<file path="src/rtl/reg_wb_ctrl.sv">
// reg_wb_ctrl: register-file writeback arbiter. Pipeline writes always win; multi-cycle
// results wait in a FIFO and drain into writeback slots the pipeline leaves free.
module reg_wb_ctrl #(
    parameter int DEPTH = 4
) (
    input  logic        clk,
    input  logic        reset,
    input  logic        pipe_valid,
    input  logic [4:0]  pipe_a3,
    input  logic [31:0] pipe_wd,
    input  logic [31:0] pipe_pc,
    input  logic        md_valid,
    input  logic [4:0]  md_a3,
    input  logic [31:0] md_wd,
    input  logic [31:0] md_pc,
    output logic        md_ready,
    input  logic [4:0]  q_a,
    output logic        q_pending,
    output logic        RegWrite,
    output logic [4:0]  a3,
    output logic [31:0] WD,
    output logic [31:0] pc
);
    localparam int PW = $clog2(DEPTH);
    localparam int CW = PW + 1;
    logic [4:0]       r_fa3 [DEPTH];
    logic [31:0]      r_fwd [DEPTH];
    logic [31:0]      r_fpc [DEPTH];
    logic [PW-1:0]    r_rd_ptr;
    logic [PW-1:0]    r_wr_ptr;
    logic [CW-1:0]    r_count;
    logic             w_pipe_issue;
    logic             w_pop;
    logic             w_push;
    logic [DEPTH-1:0] w_hit;
    assign md_ready     = r_count < CW'(DEPTH);
    assign w_pipe_issue = pipe_valid && (pipe_a3 != 5'd0);
    assign w_pop        = !w_pipe_issue && (r_count != '0);
    assign w_push       = md_valid && md_ready && (md_a3 != 5'd0);
    // A slot is occupied when its distance past the read pointer is below count.
    for (genvar i = 0; i < DEPTH; i++) begin : g_hit
        logic [PW-1:0] w_dist;
        assign w_dist   = PW'(i) - r_rd_ptr;
        assign w_hit[i] = (CW'(w_dist) < r_count) && (r_fa3[i] == q_a);
    end
    assign q_pending = (q_a != 5'd0) && (|w_hit);
    always_ff @(posedge clk) begin
        if (w_push) begin
            r_fa3[r_wr_ptr] <= md_a3;
            r_fwd[r_wr_ptr] <= md_wd;
            r_fpc[r_wr_ptr] <= md_pc;
        end
    end
    always_ff @(posedge clk) begin
        if (reset) begin
            r_count  <= '0;
            r_rd_ptr <= '0;
            r_wr_ptr <= '0;
        end else begin
            r_count <= r_count + CW'(w_push) - CW'(w_pop);
            if (w_push) r_wr_ptr <= r_wr_ptr + PW'(1);
            if (w_pop) r_rd_ptr <= r_rd_ptr + PW'(1);
        end
    end
    always_ff @(posedge clk) begin
        if (reset) begin
            RegWrite <= 1'b0;
            a3       <= '0;
            WD       <= '0;
            pc       <= '0;
        end else if (w_pipe_issue) begin
            RegWrite <= 1'b1;
            a3       <= pipe_a3;
            WD       <= pipe_wd;
            pc       <= pipe_pc;
        end else if (w_pop) begin
            RegWrite <= 1'b1;
            a3       <= r_fa3[r_rd_ptr];
            WD       <= r_fwd[r_rd_ptr];
            pc       <= r_fpc[r_rd_ptr];
        end else begin
            RegWrite <= 1'b0;
        end
    end
endmodule

</file>
<file path="config.mk">
export PLATFORM = ihp-sg13g2
export DESIGN_NAME = reg_wb_ctrl
export DESIGN_NICKNAME = d
export VERILOG_FILES = /design/src/rtl/reg_wb_ctrl.sv
export SDC_FILE = /design/constraint.sdc
export NUM_CORES = 1
export LEC_CHECK = 0
export BUFFER_PORTS_ARGS = -buffer_cell sg13g2_buf_2
export CAP_MARGIN = 0
export CORE_MARGIN = 20
export CORE_UTILIZATION = 62
export CTS_CLUSTER_SIZE = 5
export DETAILED_ROUTE_END_ITERATION = 16
export PLACE_DENSITY = 0.87
export SLEW_MARGIN = 20
export SYNTH_ARGS = -nofsm -noshare
export SYNTH_HDL_FRONTEND = slang
export SYNTH_SLANG_ARGS = --single-unit
</file>
<file path="constraint.sdc">
create_clock -name clk -period 2.72 [get_ports clk]
set_clock_uncertainty 0.2 [all_clocks]
set_input_delay 0.544 -clock clk [delete_from_list [all_inputs] [get_ports clk]]
set_output_delay 0.544 -clock clk [all_outputs]
set_load 0.05 [all_outputs]
</file>
==> results.tsv, run 1 <==
stage	metric	value	unit
power	power share of the clock group	0.358	
finish	non-filler instance count after layout	1867	
synthesis	Yosys reg bits	355	
timing	max-fanout violation count	1	
timing	setup TNS	0	ns
die	Die H	261.7	microns
detailed_routing	DRT antenna net count	0	
hold_path	Worst Hold Endpoint	r_fwd[3][24]$_DFFE_PP_	
global_route	Congestion Overflow GR	0	
synthesis	Seq/Total Area, Yosys	0.5705	
hold_path	HP Start	r_fwd[3][24]$_DFFE_PP_	
detailed_routing	drt wl/cell	31.91	microns
die	boundary pin count	219	
hold_path	HP Class	reg -> reg	
synthesis	synthesized area	0.03048	sq mm
timing	Fmax	458.4	MHz
power	cell-internal power	16010	uW
timing	relative slew slack	0.7889	
cts	hold-fix buffer count after cts	0	
power	logic gate share of total power	0.149	
critical_path	worst-path fanout max	8	
die	Initial Util	0.6394	
synthesis	top cells by area, synth	dfrbpq_1 (57%), mux2_1 (20%), mux4_1 (8.6%)	
finish	# fillers	1520	
detailed_routing	Routed Metal4 length	1038	microns
cts	worst-skew pair later-pin latency	0.40	ns
timing	Slew Viols, Final	0	
critical_path	Max stage delay on crit path	0.19	ns
detailed_routing	vias per std cell	5.834	
timing	Final Cycle Share	0.8019	
global_route	first-pass GRT wire length	89780	microns
critical_path	reg2reg end	WD[0]$_SDFFE_PP0P_	
cts	Root Driver	buf_8	
power	leak pwr	0.9165	uW
cts	# H-tree levels	4	
finish	Area growth syn-to-layout	27.48	%
finish	Ant. Diodes	0	
synthesis	area leader, netlist	dfrbpq_1	
detailed_routing	DRC viols	0	
placement	hpwl dp	42580	microns
outcome	status	finished, violations left	
synthesis	Yosys Warn Count	1	
die	Die Span X	261.7	microns
critical_path	CP cell instances	buf_1, xor2_1, nor3_1, nor3_1, a22oi_1, a22oi_1, buf_2	
detailed_routing	Metal3 routed WL	25740	microns
cts	clock sink count	355	
power	Final Power	19810	uW
critical_path	R2R cell count	7	
cts	clk slew on worst S/H paths	0.02	ns
timing	Min Clock Period, post-route	2.181	ns
finish	share of layout cells above drive strength 1	0.1912	
timing	final setup fails	0	
global_route	number of global-route vias before repair	11770	
outcome	failing checks	max-fanout violations	
cts	CTS Buf Count	88	
critical_path	family with the most delay on the worst path	buffers and inverters	
synthesis	Mapped Cells	1163	
cts	Post-CTS Setup Bufs	0	
timing	worst slew pin tran	0.5293	ns
critical_path	CP required	1.98	ns
detailed_routing	Metal2 WL	32780	microns
critical_path	crit path DAT	1.44	ns
synthesis	Post-synth top cells	dfrbpq_1 (355), mux2_1 (335), nor2_1 (142)	
power	Seq pwr share	0.493	
synthesis	number of distinct library cells after synthesis	32	
detailed_routing	DRT iter0 DRCs	438	
synthesis	Top FF cell, synth	dfrbpq_1	
placement	gpl congestion	0.5664	
critical_path	critical path's slowest cell	buf_2	
synthesis	Synth top area share	0.5705	
cts	cts repair resizes	0	
die	tap cells	0	
die	DIE AREA	0.06851	sq mm
synthesis	Syn Area/Cell	26.21	sq um
flow_run	Max Cap Viol	0	
placement	Port Buffers	218	
critical_path	worst r2r src	r_count[2]$_SDFF_PP0_	
hold_path	worst hold stages	1	
timing	Final Hold Fails	0	
timing	RSZ-0062 raised after global routing	no	
global_route	GRT Resource Usage Total	0.1131	
detailed_routing	DR vias	10890	
global_route	initial antenna violation count	0	
power	peak supply drop	0.004121	V
critical_path	Buf/Inv on CP	2	
die	core area	0.04768	sq mm
synthesis	most common cell in the netlist	dfrbpq_1	
placement	Inst Count DP	1770	
detailed_routing	final wirelength	59580	microns
critical_path	CP Capture Type	primary output	
power	sw frac	0.1919	
die	# rows	57	
critical_path	reg-to-reg setup timing slack	0.70	ns
cts	CTS tree	built	
critical_path	CP Launch Type	flop	
critical_path	CP Class	reg -> out	
finish	Nets	2007	
global_route	largest net degree at the start of global routing	17	
power	Sw Pwr	3802	uW
power	Cell Pwr Density	509.9	mW/mm^2
cts	Longest Clk Path Bufs	3	
detailed_routing	1st-pass router iterations	4	
[cell families after synthesis]
group	count (synthesis)	share of synthesized area
compound gates	26	0.008684
xor+xnor	27	0.01286
buf+inv	100	0.05196
flops	355	0.5705
mux	413	0.2915
other cells	1	0.0002381
simple gates	241	0.06422
[registers in the layout (all words and copies together), names as in the netlist, named ones only]
register	cells
RegWrite	1
WD	32
a3	5
pc	32
r_count	3
r_fa3	20
r_fpc	128
r_fwd	128
r_rd_ptr	2
r_wr_ptr	2
[how the worst max path moves through the flow]
| stage | depth (start not counted) | from | end |
|---|---|---|---|
| floorplan | 6 | q_a[4] | q_pending |
| global placement | 7 | md_a3[3] | r_fpc[0][28]$_DFFE_PP_ |
| detailed placement | 7 | md_a3[4] | r_fwd[0][13]$_DFFE_PP_ |
| CTS | 7 | r_count[1]$_SDFF_PP0_ | q_pending |
| global route | 7 | r_count[1]$_SDFF_PP0_ | q_pending |
| finish | 7 | r_count[1]$_SDFF_PP0_ | q_pending |
[through the flow]
stage / utilization / instance area, sq um / hold WS (ns) / setup slack (ns)
finish: 0.8151 / 38860 / 0.1121 / 0.5387
global route: 0.8151 / 38860 / 0.09520 / 0.4217
CTS: 0.8151 / 38860 / 0.1015 / 0.5077
detailed placement: 0.7233 / 34480 / 0.1092 / 0.4692
global placement: 0.7233 / 34480 / 0.1078 / 0.5466
floorplan: - / 33050 / 0.08196 / 0.5741
[layer usage]
layer,up-vias,track usage,part of all wire
Metal1,5582,-,-
Metal2,5142,0.2866,0.55
Metal3,166,0.1756,0.43
Metal4,3,0.002202,0.017
Metal5,-,0,0.00030
[layout make-up]
type	count	area, sq um	area share
Multi-Input combinational cell	707	11500	0.2960
Sequential cell	355	17390	0.4475
Timing Repair Buffer	345	2970	0.07643
Inverter	8	43.55	0.001121
Tie cell	355	2576	0.06630
Clock buffer	97	4378	0.1127
[power groups by stage]
stage / registers (uW) / logic (uW) / clock network [uW]
floorplan: 9750 / 2250 / 0
global placement: 9730 / 2810 / 0
detailed placement: 9790 / 2870 / 0
CTS: 9770 / 2940 / 7110
global route: 9880 / 3150 / 7330
finish: 9770 / 2950 / 7100
[layout by cell type (no fill, tap or decap), types with 2 or more instances in the layout]
master / Yosys / routed
a21o_1: 4 / 4
a21oi_1: 9 / 9
a22oi_1: 5 / 5
buf_1: 29 / 102
buf_16: 6 / 96
buf_2: 16 / 240
buf_4: 6 / 2
buf_8: 35 / 2
dfrbpq_1: 355 / 355
inv_1: 8 / 8
mux2_1: 335 / 335
mux2_2: 9 / 9
mux4_1: 69 / 69
nand2_1: 9 / 9
nand3_1: 4 / 4
nor2_1: 142 / 142
nor3_1: 74 / 74
nor3_2: 2 / 2
nor4_1: 2 / 2
o21ai_1: 7 / 7
tiehi: 1 / 355
xnor2_1: 16 / 16
xor2_1: 11 / 11
Note: power is estimated with default switching activity, not from simulation.
==> run 2, diff against run 1 <==
Settings changed: CORE_UTILIZATION 62 to 52, PLACE_DENSITY 0.87 to 0.78.
Clock period 2.72 ns to 1.89 ns, I/O delays scaled along.
==> run 2 against run 1 <==
The run ends with max-fanout violations, negative setup slack unresolved. Worst setup slack lost 0.57 ns. Core utilization shrank 9.1 points. Via count grew 3.8%. Global-route usage shrank 1.0 points. Clock-buffer cell count is the same. Cell count grew 8.2%. Sequential share of layout area shrank 3.0 points. Non-clock buffer count grew 153. Register-to-register slack lost 0.61 ns. Sequential power grew 43%. Power grew 45%. Largest cell class unchanged.
==> results.tsv, run 2 (same netlist as run 1, synthesis figures left out) <==
stage	metric	value	unit	change
global_route	GRT Resource Usage Total	0.1028		-0.01030
power	leak pwr	1.414	uW	+54%
cts	# H-tree levels	4		unchanged
global_route	grt Metal2 use	0.2631		-0.02356
critical_path	CP cell instances	xnor2_1, nand3_1, nor3_2, a22oi_1, a22oi_1, buf_8		
flow_run	Max Cap Viol	0		unchanged
critical_path	CP Capture Type	primary output		
die	# rows	63		+11%
die	Initial Util	0.5291		-0.1102
die	Die H	282.1	microns	+7.8%
cts	Root Driver	buf_8		
global_route	Congestion Overflow GR	0		unchanged
finish	Nets	2160		+7.6%
critical_path	critical path's slowest cell	dfrbpq_2		
timing	max-fanout violation count	1		unchanged
finish	share of layout cells above drive strength 1	0.2099		+0.01869
timing	RSZ-0062 raised after global routing	yes		
power	Cell Pwr Density	690.0	mW/mm^2	+35%
power	peak supply drop	0.01068	V	+160%
die	boundary pin count	219		unchanged
timing	Setup WS post-layout	-0.02743	ns	-0.5661 ns
placement	hpwl dp	43140	microns	+1.3%
timing	relative slew slack	0.8760		+0.08714
die	Die Span X	282.1	microns	+7.8%
global_route	busiest grt layer	Metal2		
finish	Reg area	0.01741	sq mm	+0.14%
finish	commonest non-fill, non-tap cell in the layout	tiehi		
global_route	largest net degree at the start of global routing	17		unchanged
finish	# fillers	2165		+42%
detailed_routing	Metal3 routed WL	27080	microns	+5.2%
placement	Port Buffers	218		unchanged
global_route	Metal3 usage	0.1585		-0.01702
die	core area	0.05761	sq mm	+21%
finish	commonest non-fill, non-tap cells in the layout	tiehi (355), dfrbpq_1 (342), mux2_1 (335)		
global_route	initial antenna violation count	0		unchanged
placement	gpl congestion	0.5574		-1.6%
placement	Inst Count DP	1776		+0.34%
finish	Area growth syn-to-layout	36.87	%	
critical_path	CP Class	reg -> out		
detailed_routing	1st-pass router iterations	4		unchanged
die	DIE AREA	0.07959	sq mm	+16%
finish	largest registers	r_fpc (128), r_fwd (128)		
timing	worst slew pin tran	0.3108	ns	-0.2185 ns
critical_path	CP Launch Type	flop		
hold_path	HP Class	in -> reg		
cts	worst-skew pair later-pin latency	0.39	ns	about the same
cts	CTS Buf Count	88		unchanged
finish	Ant. Diodes	0		unchanged
timing	final setup fails	1		+1
critical_path	crit path DAT	1.34	ns	-0.10 ns
finish	multi-input logic area	0.01155	sq mm	+0.46%
timing	Final Hold Fails	0		unchanged
critical_path	Max stage delay on crit path	0.21	ns	+0.02 ns
detailed_routing	Routed Metal4 length	999	microns	-3.8%
detailed_routing	DR vias	11310		+3.8%
detailed_routing	DRC viols	0		unchanged
detailed_routing	DRT iter0 DRCs	616		+41%
timing	Final Cycle Share	1.015		
finish	Design Area, Final	0.04172	sq mm	+7.4%
detailed_routing	drt wl/cell	31.21	microns	-2.2%
detailed_routing	DRT antenna net count	0		unchanged
detailed_routing	vias per std cell	5.600		-4.0%
timing	Slew Viols, Final	0		unchanged
timing	Fmax	521.5	MHz	
placement	placed cell areas	0.03490	sq mm	+1.2%
outcome	status	finished, violations left		
finish	non-filler instance count after layout	2020		+8.2%
global_route	first-pass GRT wire length	95340	microns	+6.2%
cts	Longest Clk Path Bufs	3		unchanged
cts	CTS tree	built		
detailed_routing	Metal2 WL	34960	microns	+6.7%
detailed_routing	final wirelength	63040	microns	+5.8%
cts	clk slew on worst S/H paths	0.02	ns	about the same
global_route	Metal4 Usage GRT	0.0008610		-0.001341
cts	clock sink count	355		unchanged
global_route	number of global-route vias before repair	12450		+5.8%
critical_path	worst-path fanout max	3		-5
die	tap cells	0		unchanged
outcome	failing checks	max-fanout violations, negative setup slack		
timing	Min Clock Period, post-route	1.917	ns	
critical_path	reg-to-reg setup timing slack	0.09	ns	-0.61 ns
finish	final core occ	0.7242		-0.09088
critical_path	CP required	1.31	ns	-0.67 ns
critical_path	most used cell, CP	a22oi_1		
run 2: changes by cell type in the layout (fill, tap and decap cells not counted), moves of 12 or more:
cell,change
buf_1,-33
buf_2,+13
buf_4,+19
buf_8,+12
dfrbpq_1,-13
dfrbpq_2,+13
dlygate4sd3_1,+141
run 2: final cells by class:
class | count | share of cell area
timing repair buffer | 498 | 0.1379
sequential | 355 | 0.4174
inverter | 8 | 0.001044
multi-input combinational | 707 | 0.2769
clock buffer | 97 | 0.1049
tie | 355 | 0.06175
run 2: stage by stage:
step           hold WS (ns)  total power (uW)   TNS [ns]  setup slack [ns]
2_1_floorplan       0.08196             17260          0           0.07615
3_3_place_gp         0.1079             18160          0           0.09188
3_5_place_dp         0.1092             18310          0           0.06225
4_1_cts            0.005471             28790  -0.001224         -0.001224
5_1_grt            0.002653             29620    -0.1148           -0.1148
6_report            0.04715             28790   -0.02743          -0.02743
run 2: per-layer routing:
metal / part of all wire / vias up
Metal5: 0.000095 / -
Metal4: 0.016 / 2
Metal3: 0.43 / 158
Metal2: 0.55 / 5260
Metal1: - / 5892
run 2: power by group:
group | internal [uW] | switching (uW)
Combinational | 2740 | 1810
Sequential | 13200 | 862
Clock | 7380 | 2820
Total | 23300 | 5490
run 2: critical path: cells and delay by family (launching register included):
| family | cells | cell delay (ns) |
|---|---|---|
| buffers and inverters | 1 | 0.14 |
| flip-flops | 1 | 0.21 |
| AO/OA/AOI/OAI | 2 | 0.28 |
| AND/OR/NAND/NOR | 2 | 0.20 |
| XOR/XNOR | 1 | 0.10 |
run 2: path summary, 6_finish.rpt:
| kind | from | to | cells past startpoint |
|---|---|---|---|
| setup / recovery | r_fa3[3][2]$_DFFE_PP_ | q_pending | 6 |
| hold / removal | pipe_pc[18] | pc[18]$_SDFFE_PP0P_ | 3 |
| setup reg to reg | flop | WD[3]$_SDFFE_PP0P_ | 7 |
| hold reg to reg | r_fwd[2][12]$_DFFE_PP_ | r_fwd[2][12]$_DFFE_PP_ | 1 |
run 2: timing repair:
item                       CTS  global route
hold endpoints to repair   322             0
resized for setup           22             3
setup buffers                5             1
setup endpoints to repair    1             3
hold buffers               141             0
pin swaps                   11             7
==> run 3, diff against run 2 <==
Settings changed: CELL_PAD_IN_SITES_DETAIL_PLACEMENT set to 0, CELL_PAD_IN_SITES_GLOBAL_PLACEMENT set to 1, CORE_UTILIZATION 52 to 45, PLACE_DENSITY 0.78 to unset, PLACE_DENSITY_LB_ADDON set to 0.1.
==> run 3 against run 2 <==
The run ends with max-fanout violations unresolved. Global-route usage fell by 1.6 points. Largest cell class unchanged. Clock power barely moved. Clock-buffer cell count unchanged. Cell count is 0.20% higher. Cell area hardly changed. Sequential share of layout area hardly changed. Hold slack lost 0.0055 ns. Flip-flop and latch count unchanged. Die area rose by 13%. Core utilization decreased by 9.9 points. Via count is 5.8% lower.
==> results.tsv, run 3 (same netlist as run 1, synthesis figures left out) <==
stage	metric	value	unit	change
finish	commonest non-fill, non-tap cell in the layout	tiehi		
placement	Inst Count DP	1785		+0.51%
power	logic gate share of total power	0.154		-0.004
outcome	status	finished, violations left		
cts	worst-skew pair later-pin latency	0.40	ns	about the same
global_route	initial antenna violation count	0		unchanged
finish	Nets	2164		+0.19%
detailed_routing	1st-pass router iterations	4		unchanged
critical_path	CP Launch Type	flop		
critical_path	Max stage delay on crit path	0.20	ns	about the same
placement	gpl congestion	0.5302		-4.9%
detailed_routing	DRT antenna net count	0		unchanged
critical_path	CP cell instances	xnor2_1, nand3_1, nor3_1, a22oi_1, a22oi_1, buf_8		
critical_path	CP required	1.31	ns	about the same
power	peak supply drop	0.008527	V	-20%
cts	Longest Clk Path Bufs	3		unchanged
die	# rows	68		+7.9%
die	tap cells	0		unchanged
die	Initial Util	0.4567		-0.07243
detailed_routing	drt wl/cell	29.40	microns	-5.8%
cts	Root Driver	buf_8		
placement	Port Buffers	218		unchanged
timing	final setup fails	0		-1
timing	Min Clock Period, post-route	1.873	ns	-0.04409 ns
cts	# H-tree levels	4		unchanged
critical_path	family with the most delay on the worst path	simple AND/OR/NAND/NOR gates		
power	Sw Pwr	5402	uW	-1.6%
global_route	Congestion Overflow GR	0		unchanged
power	Final Power	28670	uW	-0.41%
die	Die H	300.3	microns	+6.4%
cts	clock sink count	355		unchanged
finish	largest registers	r_fpc (128), r_fwd (128)		
power	leak pwr	1.929	uW	+36%
critical_path	Buf/Inv on CP	1		unchanged
cts	clk slew on worst S/H paths	0.02	ns	about the same
power	power share of the clock group	0.357		+0.003
flow_run	Max Cap Viol	0		unchanged
critical_path	critical path's slowest cell	dfrbpq_1		
detailed_routing	DRC viols	0		unchanged
timing	Final Cycle Share	0.9912		-0.02333
hold_path	HP Class	in -> reg		
timing	max-fanout violation count	1		unchanged
detailed_routing	vias per std cell	5.265		-6.0%
critical_path	CP Class	reg -> out		
timing	RSZ-0062 raised after global routing	yes		
cts	CTS Buf Count	88		unchanged
critical_path	most used cell, CP	a22oi_1		
global_route	number of global-route vias before repair	12380		-0.59%
finish	non-filler instance count after layout	2024		+0.20%
critical_path	reg-to-reg setup timing slack	0.27	ns	+0.18 ns
detailed_routing	final wirelength	59510	microns	-5.6%
die	Die Span X	300.3	microns	+6.4%
finish	Ant. Diodes	0		unchanged
critical_path	crit path DAT	1.30	ns	-0.04 ns
finish	share of layout cells above drive strength 1	0.1986		-0.01128
power	Cell Pwr Density	687.4	mW/mm^2	-0.38%
cts	CTS tree	built		
power	Seq pwr share	0.488		about the same
outcome	failing checks	max-fanout violations		
placement	hpwl dp	43890	microns	+1.7%
global_route	first-pass GRT wire length	90220	microns	-5.4%
global_route	GRT Resource Usage Total	0.08694		-0.01589
global_route	largest net degree at the start of global routing	17		unchanged
die	boundary pin count	219		unchanged
die	core area	0.06675	sq mm	+16%
critical_path	CP Capture Type	primary output		
power	sw frac	0.1884		-0.002253
timing	worst slew pin tran	0.2744	ns	-0.03642 ns
finish	Area growth syn-to-layout	36.82	%	about the same
timing	Fmax	533.8	MHz	+2.4%
timing	Slew Viols, Final	0		unchanged
die	DIE AREA	0.09016	sq mm	+13%
power	cell-internal power	23270	uW	-0.14%
finish	commonest non-fill, non-tap cells in the layout	tiehi (355), dfrbpq_1 (346), mux2_1 (335)		
critical_path	worst-path fanout max	3		unchanged
detailed_routing	DR vias	10660		-5.8%
detailed_routing	DRT iter0 DRCs	338		-45%
timing	Final Hold Fails	0		unchanged
timing	relative slew slack	0.8906		+0.01452
## run 3: cell count changes in the layout (fill, tap and decap cells not counted), sizes merged
| cell | before | now |
|---|---|---|
| buf | 454 | 460 |
| dlygate4sd3 | 141 | 139 |
## run 3: layout make-up
| cell class | instances | area [sq um] |
|---|---|---|
| Clock buffer | 97 | 4378 |
| Fill cell | 3179 | 25040 |
| Inverter | 8 | 43.55 |
| Multi-Input combinational cell | 707 | 11520 |
| Sequential cell | 355 | 17410 |
| Tie cell | 355 | 2576 |
| Timing Repair Buffer | 502 | 5779 |
## run 3: layer usage
layer,GRT usage,share of wire,vias to the layer above,wire [microns]
Metal1,-,-,5913,-
Metal2,0.2018,0.52,4702,30930
Metal3,0.1507,0.47,42,28240
Metal4,0,0.0055,0,330
Metal5,0,0,-,0
## run 3: power groups by stage
stage,Combinational (uW),Sequential (uW),Clock (uW)
global placement,4190,14000,0
global route,4780,14200,10600
floorplan,3230,14000,0
detailed placement,4220,14100,0
CTS,4460,14000,10300
finish,4420,14000,10200
## run 3: tightest hold or removal path, stage by stage
cell and delay (ns):
buf_2 0.06, nor2_1 0.11, nor3_1 0.06
## run 3: timing repair
item,in CTS,in global routing
gates resized for setup,14,1
setup buffers,3,0
hold endpoints to repair,341,0
pin swaps,6,0
endpoints found under the setup margin,1,1
hold buffers,139,0
## run 3: worst paths after layout
kind / endpoint / from / cells past startpoint
max reg2reg: WD[29]$_SDFFE_PP0P_ / r_count[0]$_SDFF_PP0_ / 8
min reg2reg: r_fwd[2][28]$_DFFE_PP_ / r_fwd[2][28]$_DFFE_PP_ / 1
min: pc[14]$_SDFFE_PP0P_ / pipe_pc[14] / 3
max: q_pending / r_fa3[2][4]$_DFFE_PP_ / 6
## run 3: stage by stage
| stage | setup TNS, ns | cell area [sq um] | setup WS, ns | util | hold WS, ns |
|---|---|---|---|---|---|
| floorplan | 0 | 33050 | 0.07615 | - | 0.08196 |
| global placement | 0 | 34990 | 0.1296 | 0.5241 | 0.1079 |
| detailed placement | 0 | 34990 | 0.1290 | 0.5241 | 0.1092 |
| CTS | -0.02694 | 41710 | -0.02694 | 0.6248 | 0.02756 |
| global route | -0.1013 | 41710 | -0.1013 | 0.6249 | 0.02394 |
| finish | 0 | 41710 | 0.01666 | 0.6249 | 0.04163 |
